$ cat config.mk
export PLATFORM = asap7
export DESIGN_NAME = cic_rate_ctrl
export DESIGN_NICKNAME = d
export VERILOG_FILES = /design/src/rtl/cic_pkg.sv /design/src/rtl/cic_phase_cnt.sv /design/src/rtl/cic_rate_ctrl.sv
export SDC_FILE = /design/constraint.sdc
export NUM_CORES = 1
export LEC_CHECK = 0
export ABC_CLOCK_PERIOD_IN_PS = 240
export BUFFER_PORTS_ARGS = -buffer_cell BUFx4_ASAP7_75t_R
export CAP_MARGIN = 0
export CORE_AREA = 1 1 8.6 8.8
export CORNER = BC
export DETAILED_ROUTE_END_ITERATION = 10
export DIE_AREA = 0 0 9.6 9.8
export PLACE_DENSITY = 0.54
export SYNTH_ARGS = -nofsm -noshare
export SYNTH_HDL_FRONTEND = slang
export SYNTH_SLANG_ARGS = --single-unit
$ cat constraint.sdc
# times in ps, capacitances in fF
create_clock -name clk -period 240 [get_ports clk]
set_clock_uncertainty 10 [all_clocks]
set_input_delay 60 -clock clk [delete_from_list [all_inputs] [get_ports clk]]
set_output_delay 60 -clock clk [all_outputs]
set_load 1 [all_outputs]
$ cat src/rtl/cic_pkg.sv
// Shared types for the CIC rate controller and its phase counter.
package cic_pkg;

  localparam int OSW_DEF = 3;

  typedef logic [OSW_DEF-1:0] os_sel_t;

  typedef enum logic [1:0] {
    ST_RUN,
    ST_DRAIN,
    ST_CLEAR,
    ST_SETTLE
  } cic_rate_state_e;

endpackage

$ cat src/rtl/cic_phase_cnt.sv
// Decimation phase counter: counts in_valid, flags the frame's last sample, registers it as clk_div.
// Latency: terminal in_valid -> clk_div 1 cycle; clr zeroes the phase and swallows that cycle's sample.
// Backpressure: none, in_valid is consumed every cycle it is asserted.
module cic_phase_cnt
  import cic_pkg::*;
#(
  parameter int OSW = OSW_DEF
) (
  input  logic           clk,
  input  logic           reset,
  input  logic           in_valid,
  input  logic           clr,
  input  logic [OSW-1:0] os_sel,
  output logic           clk_div
);

  // Wide enough for the largest ratio, 2^(2^OSW-1), so every select value gets a full frame.
  localparam int CNTW = (1 << OSW) - 1;

  logic [CNTW-1:0] cnt;
  logic [CNTW-1:0] cnt_last;
  logic            term;

  assign cnt_last = {CNTW{1'b1}} >> (CNTW - int'(os_sel));
  assign term     = in_valid && !clr && (cnt == cnt_last);

  always_ff @(posedge clk) begin
    if (reset) begin
      cnt     <= '0;
      clk_div <= 1'b0;
    end else begin
      clk_div <= term;
      if (clr) begin
        cnt <= '0;
      end else if (in_valid) begin
        cnt <= term ? '0 : cnt + CNTW'(1);
      end
    end
  end

endmodule

$ cat src/rtl/cic_rate_ctrl.sv
// Rate controller for cic_filter: decimation strobe plus frame-aligned os_sel changes (CIC_RATE_CTRL_SETTLE_EN adds output discard).
// Latency: clk_div 1 cycle after terminal in_valid; filt_clr 1 cycle after the last old-rate clk_div; new os_sel 1 cycle later.
// Backpressure: none; os_sel_wr is ignored while busy is high in CLEAR/SETTLE.
module cic_rate_ctrl
  import cic_pkg::*;
#(
  parameter int OSW      = OSW_DEF,
  parameter int OS_RESET = 1,
  parameter int SETTLE   = 3
) (
  input  logic           clk,
  input  logic           reset,
  input  logic           in_valid,
  input  logic [OSW-1:0] os_sel_req,
  input  logic           os_sel_wr,
  output logic [OSW-1:0] os_sel,
  output logic           clk_div,
  output logic           filt_clr,
  output logic           out_valid,
  output logic           busy
);

`ifdef CIC_RATE_CTRL_SETTLE_EN
  localparam bit SETTLE_EN = 1'b1;
`else
  localparam bit SETTLE_EN = 1'b0;
`endif
  localparam int SETTLE_EFF = SETTLE_EN ? SETTLE : 0;

  cic_rate_state_e state;
  cic_rate_state_e state_nxt;
  logic [OSW-1:0]  os_sel_q;
  logic [OSW-1:0]  pend;
  logic            req_new;
  logic            drain_exit;
  logic            cnt_clr;

  assign req_new    = os_sel_wr && (os_sel_req != os_sel_q);
  assign drain_exit = (state == ST_DRAIN) && clk_div;
  // The drain exit cycle already belongs to the clear: counting its sample could
  // raise a stray old-rate strobe inside CLEAR, and CLEAR would zero it anyway.
  assign cnt_clr    = (state == ST_CLEAR) || drain_exit;

  cic_phase_cnt #(
    .OSW (OSW)
  ) u_phase_cnt (
    .clk      (clk),
    .reset    (reset),
    .in_valid (in_valid),
    .clr      (cnt_clr),
    .os_sel   (os_sel_q),
    .clk_div  (clk_div)
  );

`ifdef CIC_RATE_CTRL_SETTLE_EN
  localparam logic [3:0] SETTLE_LAST = 4'((SETTLE_EFF > 0) ? SETTLE_EFF - 1 : 0);
  logic [3:0] disc_cnt;

  always_ff @(posedge clk) begin
    if (reset) begin
      disc_cnt <= '0;
    end else if (state == ST_CLEAR) begin
      disc_cnt <= '0;
    end else if ((state == ST_SETTLE) && clk_div) begin
      disc_cnt <= disc_cnt + 4'd1;
    end
  end
`endif

  // A write coincident with a terminal count still passes through DRAIN for the
  // one cycle its strobe is in flight, so CLEAR always follows the final clk_div.
  always_comb begin
    state_nxt = state;
    case (state)
      ST_RUN: begin
        if (req_new) state_nxt = ST_DRAIN;
      end
      ST_DRAIN: begin
        if (clk_div) state_nxt = ST_CLEAR;
      end
      ST_CLEAR: begin
        state_nxt = (SETTLE_EFF == 0) ? ST_RUN : ST_SETTLE;
      end
      ST_SETTLE: begin
`ifdef CIC_RATE_CTRL_SETTLE_EN
        if (clk_div && (disc_cnt == SETTLE_LAST)) state_nxt = ST_RUN;
`else
        state_nxt = ST_RUN;
`endif
      end
      default: state_nxt = ST_RUN;
    endcase
  end

  always_ff @(posedge clk) begin
    if (reset) begin
      state    <= ST_RUN;
      os_sel_q <= OSW'(OS_RESET);
      pend     <= OSW'(OS_RESET);
    end else begin
      state <= state_nxt;
      if (((state == ST_RUN) && req_new) || ((state == ST_DRAIN) && os_sel_wr)) begin
        pend <= os_sel_req;
      end
      if (state == ST_CLEAR) begin
        os_sel_q <= pend;
      end
    end
  end

  assign os_sel   = os_sel_q;
  assign filt_clr = (state == ST_CLEAR);
  assign busy     = (state != ST_RUN);
`ifdef CIC_RATE_CTRL_SETTLE_EN
  assign out_valid = clk_div && (state != ST_SETTLE);
`else
  assign out_valid = clk_div;
`endif

endmodule

$ cat asap7_excerpts/config.mk
# From asap7/config.mk (excerpt)
# The design's config.mk overrides what is set with ?=.
export DONT_USE_CELLS          = *x1p*_ASAP7* *xp*_ASAP7*
export DONT_USE_CELLS          += SDF* ICG*
export IO_PLACER_H             ?= M4
export IO_PLACER_V             ?= M5
export PLACE_DENSITY ?= 0.60
export MIN_ROUTING_LAYER       ?= M2
export MIN_CLK_ROUTING_LAYER   ?= M4
export MAX_ROUTING_LAYER       ?= M7
$ cat asap7_excerpts/tech.lef
# From asap7/lef/asap7_tech_1x_201209.lef (excerpt)
LAYER M1
  TYPE ROUTING ;
  DIRECTION VERTICAL ;
  PITCH 0.036 ;
  WIDTH 0.018 ;
END M1
LAYER M2
  TYPE ROUTING ;
  DIRECTION HORIZONTAL ;
  WIDTH 0.018 ;
  PITCH 0.045 0.036 ;
END M2
LAYER M3
  TYPE ROUTING ;
  DIRECTION VERTICAL ;
  PITCH 0.036 ;
  WIDTH 0.018 ;
END M3
LAYER M4
  TYPE ROUTING ;
  DIRECTION HORIZONTAL ;
  PITCH 0.048 ;
  WIDTH 0.024 ;
END M4
LAYER M5
  TYPE ROUTING ;
  DIRECTION VERTICAL ;
  PITCH 0.048 ;
  WIDTH 0.024 ;
END M5
LAYER M6
  TYPE ROUTING ;
  DIRECTION HORIZONTAL ;
  PITCH 0.064 ;
  WIDTH 0.032 ;
END M6
LAYER M7
  TYPE ROUTING ;
  DIRECTION VERTICAL ;
  PITCH 0.064 ;
  WIDTH 0.032 ;
  TYPE ROUTING ;
  DIRECTION VERTICAL ;
END M7
# From asap7/lef/asap7sc7p5t_28_R_1x_220121a.lef (excerpt)
SITE asap7sc7p5t
  CLASS CORE ;
  SIZE 0.054 BY 0.270 ;
END asap7sc7p5t
$ cat asap7_excerpts/setRC.tcl
# From asap7/setRC.tcl (excerpt)
# Resistance in kohm and capacitance in fF, per um of wire. Final timing uses extracted values instead.
set_layer_rc -layer M2 -resistance 4.62311E-02 -capacitance 1.84542E-01
set_layer_rc -layer M3 -resistance 3.63251E-02 -capacitance 1.53955E-01
set_layer_rc -layer M4 -resistance 2.03083E-02 -capacitance 1.89434E-01
set_layer_rc -layer M5 -resistance 1.93005E-02 -capacitance 1.71593E-01
set_layer_rc -layer M6 -resistance 1.18619E-02 -capacitance 1.76146E-01
set_layer_rc -layer M7 -resistance 1.25311E-02 -capacitance 1.47030E-01
set_wire_rc -signal -resistance 3.23151E-02 -capacitance 1.73323E-01
set_wire_rc -clock -resistance 5.13971E-02 -capacitance 1.44549E-01
$ cat asap7_excerpts/cells.lib
/* Excerpt of the cell library that the flow read, with its values unchanged. Cells: for some kinds
   of gate, the type with the most instances after synthesis of the first run. It also covers part
   of the worst setup path after synthesis of the first run. Delay tables are given for some arcs of
   that path, cut to the rows and columns near its slews and loads. The other tables are samples,
   cut to their first index points. All files have the units and conditions of the first. Everything
   else is left out. */
/* asap7/lib/NLDM/asap7sc7p5t_INVBUF_RVT_FF_nldm_220122.lib.gz */
library (asap7sc7p5t_INVBUF_RVT_FF_nldm_211120) {
  delay_model : table_lookup;
  capacitive_load_unit (1,ff);
  leakage_power_unit : "1pW";
  time_unit : "1ps";
  voltage_unit : "1V";
  nom_temperature : 0;
  nom_voltage : 0.77;
  operating_conditions (PVT_0P77V_0C) {
    process : 1;
    temperature : 0;
    voltage : 0.77;
  }
  lu_table_template (delay_template_7x7_x1) {
    variable_1 : input_net_transition;
    variable_2 : total_output_net_capacitance;
  }
  cell (INVx1_ASAP7_75t_R) {
    area : 0.04374;
    leakage_power () {
      value : 32.6162;
    }
    pin (Y) {
      direction : output;
      function : "!A";
      timing () {
        related_pin : "A";
        timing_sense : negative_unate;
        timing_type : combinational;
        cell_fall (delay_template_7x7_x1) {
          index_1 ("5, 10");
          index_2 ("1.44, 2.88, 5.76");
          values ( \
            "6.37879, 9.72935, 16.3992", \
            "7.93671, 11.3697, 17.9746" \
          );
        }
      }
    }
    pin (A) {
      direction : input;
      capacitance : 0.683716;
      rise_capacitance : 0.683678;
      fall_capacitance : 0.683716;
    }
  }
}
/* asap7/lib/NLDM/asap7sc7p5t_SIMPLE_RVT_FF_nldm_211120.lib.gz */
library (asap7sc7p5t_SIMPLE_RVT_FF_nldm_250407) {
  lu_table_template (delay_template_7x7) {
    variable_1 : input_net_transition;
    variable_2 : total_output_net_capacitance;
  }
  power_lut_template (power_template_7x7) {
    variable_1 : input_transition_time;
    variable_2 : total_output_net_capacitance;
  }
  cell (AND3x1_ASAP7_75t_R) {
    area : 0.08748;
    pin (Y) {
      direction : output;
      function : "(A * B * C)";
      timing () {
        related_pin : "C";
        timing_sense : positive_unate;
        timing_type : combinational;
        cell_rise (delay_template_7x7) {
          index_1 ("5, 10");
          index_2 ("0.72, 1.44");
          values ( \
            "17.1344, 19.7394", \
            "17.804, 20.4043" \
          );
        }
      }
    }
    pin (A) {
      direction : input;
      capacitance : 0.653322;
      rise_capacitance : 0.652422;
      fall_capacitance : 0.653322;
    }
    pin (B) {
      direction : input;
      capacitance : 0.612447;
      rise_capacitance : 0.612447;
      fall_capacitance : 0.601276;
    }
    pin (C) {
      direction : input;
      capacitance : 0.645417;
      rise_capacitance : 0.645417;
      fall_capacitance : 0.633478;
    }
  }
  cell (NAND2x1_ASAP7_75t_R) {
    area : 0.08748;
    cell_leakage_power : 73.0228;
    leakage_power () {
      value : 73.0228;
    }
    pin (Y) {
      direction : output;
      function : "(!A) + (!B)";
      internal_power () {
        related_pin : "B";
        rise_power (power_template_7x7) {
          index_1 ("5, 10, 20");
          index_2 ("0.72, 1.44, 2.88");
          values ( \
            "0.258992, 0.283162, 0.305277", \
            "0.236216, 0.257186, 0.281577", \
            "0.228164, 0.240709, 0.257539" \
          );
        }
      }
    }
    pin (A) {
      direction : input;
      capacitance : 1.07898;
      rise_capacitance : 1.07898;
      fall_capacitance : 1.04531;
    }
    pin (B) {
      direction : input;
      capacitance : 1.08055;
      rise_capacitance : 1.07894;
      fall_capacitance : 1.08055;
    }
  }
  cell (OR4x1_ASAP7_75t_R) {
    area : 0.10206;
    pin (Y) {
      direction : output;
      function : "(A) + (B) + (C) + (D)";
      timing () {
        related_pin : "A";
        timing_sense : positive_unate;
        timing_type : combinational;
        cell_fall (delay_template_7x7) {
          index_1 ("10, 20");
          index_2 ("1.44, 2.88, 5.76, 11.52");
          values ( \
            "25.6279, 30.3266, 38.2458, 52.3677", \
            "28.3186, 33.0125, 40.9382, 55.0602" \
          );
        }
      }
      timing () {
        related_pin : "D";
        timing_sense : positive_unate;
        timing_type : combinational;
        cell_fall (delay_template_7x7) {
          index_1 ("20, 40, 80");
          index_2 ("1.44, 2.88, 5.76");
          values ( \
            "30.6621, 35.3639, 43.2724", \
            "33.0999, 37.8695, 45.8455", \
            "36.5843, 41.473, 49.6212" \
          );
        }
      }
    }
    pin (A) {
      direction : input;
      capacitance : 0.65693;
      rise_capacitance : 0.65693;
      fall_capacitance : 0.65538;
    }
    pin (B) {
      direction : input;
      capacitance : 0.613645;
      rise_capacitance : 0.602144;
      fall_capacitance : 0.613645;
    }
    pin (C) {
      direction : input;
      capacitance : 0.612334;
      rise_capacitance : 0.599666;
      fall_capacitance : 0.612334;
    }
    pin (D) {
      direction : input;
      capacitance : 0.630443;
      rise_capacitance : 0.61667;
      fall_capacitance : 0.630443;
    }
  }
  cell (XNOR2x2_ASAP7_75t_R) {
    area : 0.16038;
    pin (Y) {
      direction : output;
      function : "(A * B) + (!A * !B)";
      timing () {
        related_pin : "B";
        timing_sense : non_unate;
        timing_type : combinational;
        cell_rise (delay_template_7x7) {
          index_1 ("10, 20");
          index_2 ("1.44, 2.88");
          values ( \
            "21.748, 24.0141", \
            "24.3823, 26.647" \
          );
        }
      }
    }
    pin (A) {
      direction : input;
      capacitance : 1.08224;
      rise_capacitance : 1.07583;
      fall_capacitance : 1.08224;
    }
    pin (B) {
      direction : input;
      capacitance : 1.01434;
      rise_capacitance : 1.01434;
      fall_capacitance : 0.918217;
    }
  }
}
/* asap7/lib/NLDM/asap7sc7p5t_SEQ_RVT_FF_nldm_220123.lib */
library (asap7sc7p5t_SEQ_RVT_FF_nldm_220123) {
  power_lut_template (passive_power_template_7x1) {
    variable_1 : input_transition_time;
  }
  cell (DFFHQNx1_ASAP7_75t_R) {
    area : 0.2916;
    leakage_power () {
      value : 150.698;
    }
    pin (QN) {
      direction : output;
      function : "IQN";
    }
    pin (CLK) {
      direction : input;
      capacitance : 0.52201;
      rise_capacitance : 0.517449;
      fall_capacitance : 0.52201;
      internal_power () {
        when : "(!D * !QN)";
        fall_power (passive_power_template_7x1) {
          index_1 ("5, 10");
          values ( \
            "0.729938, 0.724046" \
          );
        }
      }
    }
    pin (D) {
      direction : input;
      capacitance : 0.62135;
      rise_capacitance : 0.62135;
      fall_capacitance : 0.619256;
    }
    ff (IQN,IQNN) {
      clocked_on : "CLK";
      next_state : "!D";
    }
  }
}
======== Yosys cells after proc, flatten, opt, wreduce, memory -nomap -nowiden ========
Cells that the tools add are included.
word-level totals
  output and inout port bits .............. 7
  register bits ........................... 16
  word-level logic and storage cells ...... 33
cells by class
  equality and inequality tests ........... 7
  reductions and logical operators ........ 14
  shift operators ......................... 1
  mux-type cells .......................... 4
  add/subtract/negate cells ............... 2
operators with widths
  operator                                                                 count
  7-bit by 32-bit right shift with 7-bit output, first input constant      1
  7-bit by 1-bit adder with 7-bit output, second input constant            1
  7-bit == test                                                            1
  7-bit two-way mux                                                        1
  1-bit logical AND                                                        6
  2-bit case mux with 3 select lines                                       1
  2-bit == test, second input constant                                     2
  2-bit two-way mux                                                        2
  2-bit OR reduction                                                       2
  3-bit by 3-bit subtractor with 4-bit output, first input constant        1
  3-bit inequality test                                                    1
  2-bit by 1-bit == test with 1-bit output, second input constant          1
  2-bit logical NOT                                                        1
  1-bit logical OR                                                         2
  2-bit by 1-bit inequality test with 1-bit output, second input constant  1
  2-bit inequality test, second input constant                             1
  2-bit AND reduction                                                      1
  2-bit nonzero test                                                       1
  1-bit logical NOT                                                        1

======== Logic depth before layout (Yosys ltp) ========
Gate-level depths: netlist of the first run.
  word-level depth ........................ 7
  mapped depth ............................ 6
  mapped depth without buffers ............ 5

======== By module ========
Synthesis of the first run repeated with hierarchy kept, for this count alone.
second synthesis, totals
  cell total of the unflattened synthesis .. 105
  area total of the unflattened synthesis .. 13.457 um^2
by module, submodules not included
  module         area an instance (um^2)  cells each  times used  seq. area each (um^2)
  cic_phase_cnt  7.625                    59          1           2.333
  cic_rate_ctrl  5.832                    46          1           2.333

======== Worst setup path before layout of the first run ========
No wires, ideal clock.
  path kind ............................... input to register
  start point ............................. input port in_valid
  end point ............................... register u_phase_cnt.cnt[6]
  cell stages on the path ................. 5
  path buffers ............................ 0
  required time ........................... 214.7 ps
  data arrival time ....................... 174.1 ps
  path slack .............................. 40.6 ps
  path through ............................ INVx1 > OR4x1 > OR4x1 > XNOR2x2 > AND3x1
between the ends
  longest elaborated chain between the ends .. 3
ends and longest elaborated chain
  element                         RTL line             text
  start, declared                 cic_rate_ctrl.sv:13  input logic in_valid,
  1-bit logical AND (2 in a row)  cic_phase_cnt.sv:25  assign term = in_valid && !clr && (cnt == cnt_last);
  7-bit two-way mux               cic_phase_cnt.sv:36  cnt <= term ? '0 : cnt + CNTW'(1);
  end signal, assigned            cic_phase_cnt.sv:36
  end, declared                   cic_phase_cnt.sv:20  logic [CNTW-1:0] cnt;
Parallel ways exist; a longest one is shown, timed or not.
A chain may end at the register's enable or synchronous reset.

======== Worst setup path after layout of the first run ========
  start point ............................. register state[1]
  end point ............................... output port filt_clr
between the ends
  longest elaborated chain between the ends .. 1
ends and longest elaborated chain
  element                 RTL line              text
  start, declared         cic_rate_ctrl.sv:30   cic_rate_state_e state;
  start signal, assigned  cic_rate_ctrl.sv:101  state <= state_nxt;
  2-bit == test           cic_rate_ctrl.sv:112  assign filt_clr = (state == ST_CLEAR);
  end, declared           cic_rate_ctrl.sv:18   output logic filt_clr,
Every way passes these cells.

======== The excerpt's cells in the synthesized netlist of the first run ========
instances and area
  cell type                      count  total area (um^2)
  DFFHQNx1                       16     4.666
  INVx1                          11     0.481
  NAND2x1                        9      0.787
  AND3x1                         8      0.700
  XNOR2x2                        5      0.802
  OR4x1                          4      0.408
  types not in the excerpt (19)  49     5.861
  all cells                      102    13.705

======== Slew, load and delay along the worst setup path after synthesis of the first run ========
No wires, ideal clock.
launch
  path kind ............................... input to register
  arrival at the input port ............... 60.0 ps
arc by arc
  cell type  arc     edges         slew at the input (ps)  fanout  load (fF)  arc delay (ps)
  INVx1      A -> Y  rise -> fall  0.0                     4       3.11       8.6
  OR4x1      A -> Y  fall -> fall  16.0                    5       4.03       35.1
  OR4x1      D -> Y  fall -> fall  26.5                    2       1.52       31.7
  XNOR2x2    B -> Y  fall -> rise  14.6                    1       0.65       21.7
  AND3x1     C -> Y  rise -> rise  6.7                     1       0.62       17.0
at the end point
  data arrival time ....................... 174.1 ps
  required time ........................... 214.7 ps
  path slack .............................. 40.6 ps

==> results of run 1 <==
-- synth_stat cells, drive strengths merged --
cell and n:
AND2 4, AND3 9, AND4 4, AO21 3, AO211 2, AOI21 3
BUF 6, DFFHQN 16, INV 11, NAND2 9, NOR2 3, OA21 2
OA211 5, OAI21 5, OR2 1, OR3 4, OR4 4, OR5 1
XNOR2 7, XOR2 3
-- flip-flops by register name, indices dropped and copies added, names as in the netlist --
name and flops:
os_sel 3, pend 3, state 2, u_phase_cnt.clk_div 1
u_phase_cnt.cnt 7
-- final cells by class --
class / instances / area, um2
Multi-Input combinational cell: 69 / 7.90
Clock buffer: 4 / 0.335
Inverter: 11 / 0.481
Tap cell: 56 / 1.63
Timing Repair Buffer: 13 / 1.33
Fill cell: 274 / 40.8
Sequential cell: 16 / 4.67
-- worst reg2reg max path, stage by stage (launching register included) --
cell and delay, ps:
DFFHQNx1 68, AND3x4 32, XOR2x1 16, AO211x2 20
AO211x2 25, AND4x2 28
-- worst paths after layout --
| path | endpoint | slack, ps | depth (start not counted) |
|---|---|---|---|
| min | os_sel[0]$_SDFFE_PP1P_ | 34 | 2 |
| max reg2reg | u_phase_cnt.cnt[2]$_SDFFE_PP0P_ | 35 | 5 |
| max | filt_clr | 25 | 3 |
| min reg2reg | os_sel[0]$_SDFFE_PP1P_ | 39 | 2 |
-- power groups by stage --
| stage | sequential [uW] | clock [uW] | combinational, uW |
|---|---|---|---|
| global route | 112 | 64.8 | 34.2 |
| CTS | 111 | 62.2 | 32.9 |
| floorplan | 113 | 0 | 26.9 |
| global placement | 115 | 0 | 32.7 |
| detailed placement | 115 | 0 | 32.7 |
| finish | 111 | 60.7 | 32.6 |
-- layer usage --
metal  global-route usage [%]  routed length, um  vias up
M5                       1.69                 11        0
M7                          0                  0        -
M6                          0                  0        0
M2                       7.16                 94      488
M4                       1.12                 17        9
M1                          -                  -      364
M3                       5.36                101       40
-- per-stage QoR --
step / util, % / power [uW] / hold WS (ps) / area (um2) / worst slack (ps)
after floorplan: - / 140 / 36.6 / 13.7 / 40.6
after global placement: 28.0 / 148 / 38.3 / 16.0 / 18.7
after detailed placement: 28.0 / 148 / 38.0 / 16.0 / 16.8
after CTS: 28.6 / 206 / 33.5 / 16.3 / 23.2
after global routing: 28.6 / 211 / 33.8 / 16.3 / 18.2
final: 28.6 / 205 / 34.4 / 16.3 / 24.9
-- cell families after synthesis --
logic type	count (synthesis)	share of synthesized area, %
AND/OR/NAND/NOR	39	27.7
AO/OA/AOI/OAI	20	17.9
buffers and inverters	17	8.30
flip-flops	16	34.0
XOR/XNOR	10	12.1
==> flow_metrics.env, run 1 <==
export IMPL_status="finished, final reports clean"
export IMPL_worstSetupStartpointType="flop"
export IMPL_drive_above_1_share_pct=37.2
export IMPL_critPathRequiredTime_ps=170
export IMPL_grtUsageTotal_pct=3.10
export IMPL_ant_nets=0
export IMPL_yosys_register_bits=16
export IMPL_layoutNonFillerInstCount=169
export IMPL_synth_area_top_cells="DFFHQNx1, XNOR2x2, NAND2x1"
export IMPL_drt_pass1_iterations=2
export IMPL_layout_common_cells="DFFHQNx1, BUFx4, INVx1, NAND2x1, AND3x1"
export IMPL_clockBufferDepth=2
export IMPL_synth_top_area_cell="DFFHQNx1"
export IMPL_tightest_slew_ps=73.2
export IMPL_ctsResizeCount=0
export IMPL_place_congestion=0.492
export IMPL_die_area_um2=94.1
export IMPL_maxCapViolCount=0
export IMPL_seqPwrFrac_pct=54.4
export IMPL_dp_hpwl_um=177
export IMPL_min_period_over_period_pct=89.6
export IMPL_cts_tree="done"
export IMPL_slowest_stage="DFFHQNx1"
export IMPL_cts_hold_buffers_added=0
export IMPL_fin_crit_ps=215
export IMPL_io_pins=14
export IMPL_die_width_um=9.60
export IMPL_path_cells="INVx1 > AND2x4 > BUFx4"
export IMPL_yosys_warnings=1
export IMPL_ys_types=25
export IMPL_grt_max_degree=12
export IMPL_powerDensity_mw_per_mm2=12500
export IMPL_wl_per_cell_um=1.33
export IMPL_pwr_share_clk_pct=29.7
export IMPL_path_clk_slew_ps=22
export IMPL_cp_max_fo=7
export IMPL_core_um2=57.2
export IMPL_setup_violations=0
export IMPL_cp_arrival_ps=145
export IMPL_critical_path_top_delay_family="flip-flops"
export IMPL_drtIter0Drc=16
export IMPL_synth_avg_cell_area_um2=0.134
export IMPL_postCtsSetupRepairBufs=0
export IMPL_ctsHtreeMaxLevel=1
export IMPL_wl_um=225
export IMPL_cp_slowest_stage_delay_ps=55
export IMPL_ir_worst_vdd_v=0.00186
export IMPL_leakagePower_uw=0.0101
export IMPL_grt_pass1_vias=837
export IMPL_avgViaCountPerCell=5.33
export IMPL_p_int_uw=152
export IMPL_initial_core_util_pct=24.0
export IMPL_vias=901
export IMPL_clock_sinks=16
export IMPL_ys_seq_area_share_pct=34.0
export IMPL_diodes=0
export IMPL_p_switching_uw=52.9
export IMPL_grt_pass1_wl_um=370
export IMPL_min_from="reset"
export IMPL_report_final_slew_viol_count=0
export IMPL_relSlewSlack_pct=77.1
export IMPL_hold_viol_final=0
export IMPL_portBuffers=13
export IMPL_area_delta_synth_final_pct=19.3
export IMPL_row_count=28
export IMPL_syn_area_um2=13.7
export IMPL_final_common_cell="DFFHQNx1"
export IMPL_finalSetupTns_ps=0
export IMPL_synth_top_area_share_pct=34.0
export IMPL_grt_remaining_overflow=0
export IMPL_dp_cells=165
export IMPL_cts_buffers=3
export IMPL_r2r_start="os_sel[2]$_SDFFE_PP0P_"
export IMPL_path_class="flop to output pin"
export IMPL_hold_path_class="input port to flop"
export IMPL_clkLatencyLatePin_ps=33
export IMPL_crit_buf_inv=2
export IMPL_die_h_um=9.80
export IMPL_cts_root_buf="BUFx2"
export IMPL_rsz0062_at_grt="false"
export IMPL_endpoint_kind="output pin"
export IMPL_fmax_mhz=4650
export IMPL_syn_inst=102
export IMPL_drc=0
export IMPL_cp_startpoint="state[1]$_SDFFE_PP0P_"
export IMPL_synth_net_count=109
export IMPL_comb_power_share_pct=15.9
export IMPL_finalNetCount=121
export IMPL_swShare_pct=25.9
No activity file was read; power rests on OpenSTA's default activity.
==> run 2, diff against run 1 <==
--- a/config.mk
+++ b/config.mk
@@ -13,6 +13,7 @@
 export DETAILED_ROUTE_END_ITERATION = 10
 export DIE_AREA = 0 0 9.6 9.8
 export PLACE_DENSITY = 0.54
+export REMOVE_ABC_BUFFERS = 1
 export SYNTH_ARGS = -nofsm -noshare
 export SYNTH_HDL_FRONTEND = slang
 export SYNTH_SLANG_ARGS = --single-unit
==> flow_metrics.env, run 2 (synthesis results as in run 1) <==
export IMPL_drtIter0Drc=21
export IMPL_p_int_uw=152
export IMPL_fmax_mhz=4640
export IMPL_comb_power_share_pct=16.1
export IMPL_final_common_cell="DFFHQNx1"
export IMPL_die_width_um=9.60
export IMPL_drive_above_1_share_pct=37.2
export IMPL_r2r_start="os_sel[1]$_SDFFE_PP0P_"
export IMPL_cp_max_fo=7
export IMPL_regMostFlops="u_phase_cnt.cnt"
export IMPL_leakagePower_uw=0.0101
export IMPL_ir_worst_vdd_v=0.00232
export IMPL_p_switching_uw=52.6
export IMPL_path_clk_slew_ps=23
export IMPL_place_congestion=0.503
export IMPL_ctsResizeCount=0
export IMPL_swShare_pct=25.7
export IMPL_io_pins=14
export IMPL_area_delta_synth_final_pct=19.3
export IMPL_grtUsageTotal_pct=3.20
export IMPL_tightest_slew_ps=74.0
export IMPL_ctsHtreeMaxLevel=1
export IMPL_clkLatencyLatePin_ps=33
export IMPL_cp_arrival_ps=145
export IMPL_cts_hold_buffers_added=0
export IMPL_grt_pass1_wl_um=385
export IMPL_status="finished, final reports clean"
export IMPL_cts_tree="done"
export IMPL_cts_buffers=3
export IMPL_maxCapViolCount=0
export IMPL_endpoint_kind="output pin"
export IMPL_path_class="flop to output pin"
export IMPL_min_period_over_period_pct=89.7
export IMPL_crit_cells=3
export IMPL_seqPwrFrac_pct=54.5
export IMPL_m4WireLength_um=15
export IMPL_slowest_stage="DFFHQNx1"
export IMPL_wl_per_cell_um=1.34
export IMPL_cts_root_buf="BUFx2"
export IMPL_drt_pass1_iterations=2
export IMPL_dp_hpwl_um=183
export IMPL_cp_startpoint="state[1]$_SDFFE_PP0P_"
export IMPL_crit_end="filt_clr"
export IMPL_crit_buf_inv=2
export IMPL_die_area_um2=94.1
export IMPL_wl_um=227
export IMPL_grt_max_degree=12
export IMPL_critPathRequiredTime_ps=170
export IMPL_largest_reg_flops=7
export IMPL_powerDensity_mw_per_mm2=12500
export IMPL_rsz0062_at_grt="false"
export IMPL_path_cells="INVx1 > AND2x4 > BUFx4"
export IMPL_worstSetupStartpointType="flop"
export IMPL_finalNetCount=121
export IMPL_timing_hold_ws_ps=35.5
export IMPL_portBuffers=13
export IMPL_setup_violations=0
export IMPL_diodes=0
export IMPL_postCtsSetupRepairBufs=0
export IMPL_wl_m2_um=80
export IMPL_relSlewSlack_pct=76.9
export IMPL_r2r_cells=5
export IMPL_dr_wl_m3_um=123
export IMPL_core_um2=57.2
export IMPL_finalSetupTns_ps=0
export IMPL_drc=0
export IMPL_grt_pass1_vias=873
export IMPL_fin_crit_ps=215
export IMPL_hold_path_class="input port to flop"
export IMPL_power_uw=204
export IMPL_row_count=28
export IMPL_routed_top_layer="M5"
export IMPL_critical_path_top_delay_family="flip-flops"
export IMPL_layout_common_cells="DFFHQNx1, BUFx4, INVx1, NAND2x1, AND3x1"
export IMPL_report_final_slew_viol_count=0
export IMPL_grt_remaining_overflow=0
export IMPL_initial_core_util_pct=24.0
export IMPL_clockBufferDepth=2
export IMPL_r2r_end="u_phase_cnt.cnt[2]$_SDFFE_PP0P_"
export IMPL_r2r_setup_slack_ps=35
export IMPL_pwr_share_clk_pct=29.5
export IMPL_vias=886
export IMPL_die_h_um=9.80
export IMPL_ant_nets=0
export IMPL_clock_sinks=16
export IMPL_cp_slowest_stage_delay_ps=55
export IMPL_hold_viol_final=0
export IMPL_avgViaCountPerCell=5.24
-- run 2: cell counts in the layout (fill, tap and decap cells not counted) --
No cell type changed its count.
-- run 2: power groups by stage --
stage	Combinational, uW	Clock [uW]	Sequential [uW]
2_1_floorplan	24.0	0	115
3_3_place_gp	32.7	0	115
3_5_place_dp	32.8	0	115
4_1_cts	33.0	61.4	111
5_1_grt	34.1	63.3	112
6_report	32.8	60.1	111
-- run 2: worst min-delay path by stage --
stage                    startpoint                endpoint  slack (ps)  cells past startpoint
2_1_floorplan  pend[0]$_SDFFE_PP1P_  os_sel[0]$_SDFFE_PP1P_          37                      2
3_3_place_gp   pend[0]$_SDFFE_PP1P_  os_sel[0]$_SDFFE_PP1P_          38                      2
3_5_place_dp   pend[0]$_SDFFE_PP1P_  os_sel[0]$_SDFFE_PP1P_          38                      2
4_1_cts                       reset  os_sel[0]$_SDFFE_PP1P_          35                      2
5_1_grt                       reset  os_sel[0]$_SDFFE_PP1P_          35                      2
6_report                      reset  os_sel[0]$_SDFFE_PP1P_          35                      2
-- run 2: stage by stage --
stage	setup WS [ps]	utilization, %	instance area (um2)	cells
after floorplan	40.6	-	13.0	96
after global placement	18.7	28.0	16.0	165
after detailed placement	16.8	28.0	16.0	165
after CTS	24.1	28.6	16.3	169
after global routing	19.7	28.6	16.3	169
final	24.7	28.6	16.3	169
-- run 2: final cells by class --
class	instances	area, um2
sequential	16	4.67
tap	56	1.63
multi-input combinational	69	7.90
clock buffer	4	0.335
fill	266	40.8
timing repair buffer	13	1.33
inverter	11	0.481
-- run 2: metal layers --
metal / vias up / track usage (%)
M1: 365 / -
M3: 41 / 6.67
M6: 0 / 0
M4: 15 / 1.34
M5: 0 / 1.07
M2: 465 / 6.39
M7: - / 0
==> run 3, diff against run 2 <==
--- a/config.mk
+++ b/config.mk
@@ -13,6 +13,7 @@
 export DETAILED_ROUTE_END_ITERATION = 10
 export DIE_AREA = 0 0 9.6 9.8
 export PLACE_DENSITY = 0.54
+export RECOVER_POWER = 100
 export REMOVE_ABC_BUFFERS = 1
 export SYNTH_ARGS = -nofsm -noshare
 export SYNTH_HDL_FRONTEND = slang
==> flow_metrics.env, run 3 (synthesis results as in run 1) <==
export IMPL_status="finished, final reports clean"
export IMPL_finalNetCount=121
export IMPL_io_pins=14
export IMPL_clkLatencyLatePin_ps=33
export IMPL_r2r_start="os_sel[1]$_SDFFE_PP0P_"
export IMPL_p_switching_uw=52.5
export IMPL_die_area_um2=94.1
export IMPL_swShare_pct=25.7
export IMPL_initial_core_util_pct=24.0
export IMPL_ctsResizeCount=0
export IMPL_core_um2=57.2
export IMPL_tightest_slew_ps=74.0
export IMPL_path_class="flop to output pin"
export IMPL_grt_pass1_vias=873
export IMPL_min_from="reset"
export IMPL_min_period_over_period_pct=91.4
export IMPL_postCtsSetupRepairBufs=0
export IMPL_largest_reg_flops=7
export IMPL_die_h_um=9.80
export IMPL_place_congestion=0.503
export IMPL_r2r_cells=5
export IMPL_cts_hold_buffers_added=0
export IMPL_cp_max_fo=7
export IMPL_maxCapViolCount=0
export IMPL_cp_startpoint="state[1]$_SDFFE_PP0P_"
export IMPL_hold_viol_final=0
export IMPL_drtIter0Drc=21
export IMPL_portBuffers=13
export IMPL_drc=0
export IMPL_clockBufferDepth=2
export IMPL_n_fill_cell=267
export IMPL_comb_power_share_pct=16.0
export IMPL_setup_violations=0
export IMPL_rsz0062_at_grt="false"
export IMPL_grt_pass1_wl_um=385
export IMPL_cts_root_buf="BUFx2"
export IMPL_grtUsageTotal_pct=3.20
export IMPL_finalSetupTns_ps=0
export IMPL_avgViaCountPerCell=5.25
export IMPL_crit_end="filt_clr"
export IMPL_diodes=0
export IMPL_path_clk_slew_ps=23
export IMPL_dpl_cell_area_um2=16.0
export IMPL_leakagePower_uw=0.0100
export IMPL_ant_nets=0
export IMPL_dp_hpwl_um=183
export IMPL_layout_common_cells="DFFHQNx1, BUFx4, INVx1, NAND2x1, AND3x1"
export IMPL_clock_sinks=16
export IMPL_pwr_share_clk_pct=29.5
export IMPL_relSlewSlack_pct=76.9
export IMPL_p_int_uw=152
export IMPL_fin_area_um2=16.3
export IMPL_cp_arrival_ps=149
export IMPL_die_width_um=9.60
export IMPL_seq_area_um2=4.67
export IMPL_worstSetupStartpointType="flop"
export IMPL_area_delta_synth_final_pct=18.8
export IMPL_drive_above_1_share_pct=37.2
export IMPL_ctsHtreeMaxLevel=1
export IMPL_grt_remaining_overflow=0
export IMPL_wl_um=226
export IMPL_ir_worst_vdd_v=0.00232
export IMPL_vias=888
export IMPL_cts_buffers=3
export IMPL_drt_pass1_iterations=2
export IMPL_critPathRequiredTime_ps=170
export IMPL_r2r_setup_slack_ps=35
export IMPL_power_uw=204
export IMPL_cts_tree="done"
export IMPL_r2r_end="u_phase_cnt.cnt[2]$_SDFFE_PP0P_"
export IMPL_row_count=28
export IMPL_fin_crit_ps=219
export IMPL_wl_per_cell_um=1.34
export IMPL_fmax_mhz=4560
export IMPL_endpoint_kind="output pin"
export IMPL_grt_max_degree=12
export IMPL_final_common_cell="DFFHQNx1"
export IMPL_regMostFlops="u_phase_cnt.cnt"
export IMPL_powerDensity_mw_per_mm2=12500
export IMPL_seqPwrFrac_pct=54.5
export IMPL_hold_path_class="input port to flop"
export IMPL_report_final_slew_viol_count=0
export IMPL_multi_input_area_um2=7.84
-- run 3: per-stage QoR --
step / worst slack (ps) / hold slack, ps / util, % / cells
2_1_floorplan: 40.6 / 36.6 / - / 96
3_3_place_gp: 18.7 / 37.8 / 28.0 / 165
3_5_place_dp: 16.8 / 38.4 / 28.0 / 165
4_1_cts: 24.1 / 34.7 / 28.6 / 169
5_1_grt: 14.6 / 34.8 / 28.5 / 169
6_report: 20.7 / 35.5 / 28.5 / 169
-- run 3: layout make-up --
class,count,share of cell area [%]
sequential,16,28.6
timing repair buffer,13,8.15
tap,56,10.0
inverter,11,2.95
multi-input combinational,69,48.2
clock buffer,4,2.06
-- run 3: worst min path at each step --
| stage | slack [ps] | endpoint | cells after the start |
|---|---|---|---|
| final | 35 | os_sel[0]$_SDFFE_PP1P_ | 2 |
| after CTS | 35 | os_sel[0]$_SDFFE_PP1P_ | 2 |
| after floorplan | 37 | os_sel[0]$_SDFFE_PP1P_ | 2 |
| after detailed placement | 38 | os_sel[0]$_SDFFE_PP1P_ | 2 |
| after global placement | 38 | os_sel[0]$_SDFFE_PP1P_ | 2 |
| after global routing | 35 | os_sel[0]$_SDFFE_PP1P_ | 2 |
-- run 3: critical path, cell delays in order, from the launching register on --
cell,delay [ps]
DFFHQNx1,54
INVx1,12
AND2x2,25
BUFx4,23
-- run 3: power by group through the flow --
| stage | logic (uW) | clock network [uW] | registers, uW |
|---|---|---|---|
| after floorplan | 24.0 | 0 | 115 |
| after global placement | 32.7 | 0 | 115 |
| after detailed placement | 32.8 | 0 | 115 |
| after CTS | 33.0 | 61.4 | 111 |
| after global routing | 34.0 | 63.3 | 112 |
| final | 32.7 | 60.2 | 111 |
-- run 3: layer usage --
metal	GRT usage (%)	routed length [um]
M6	0	0
M7	0	0
M5	1.07	8
M4	1.34	15
M2	6.39	80
M3	6.67	122
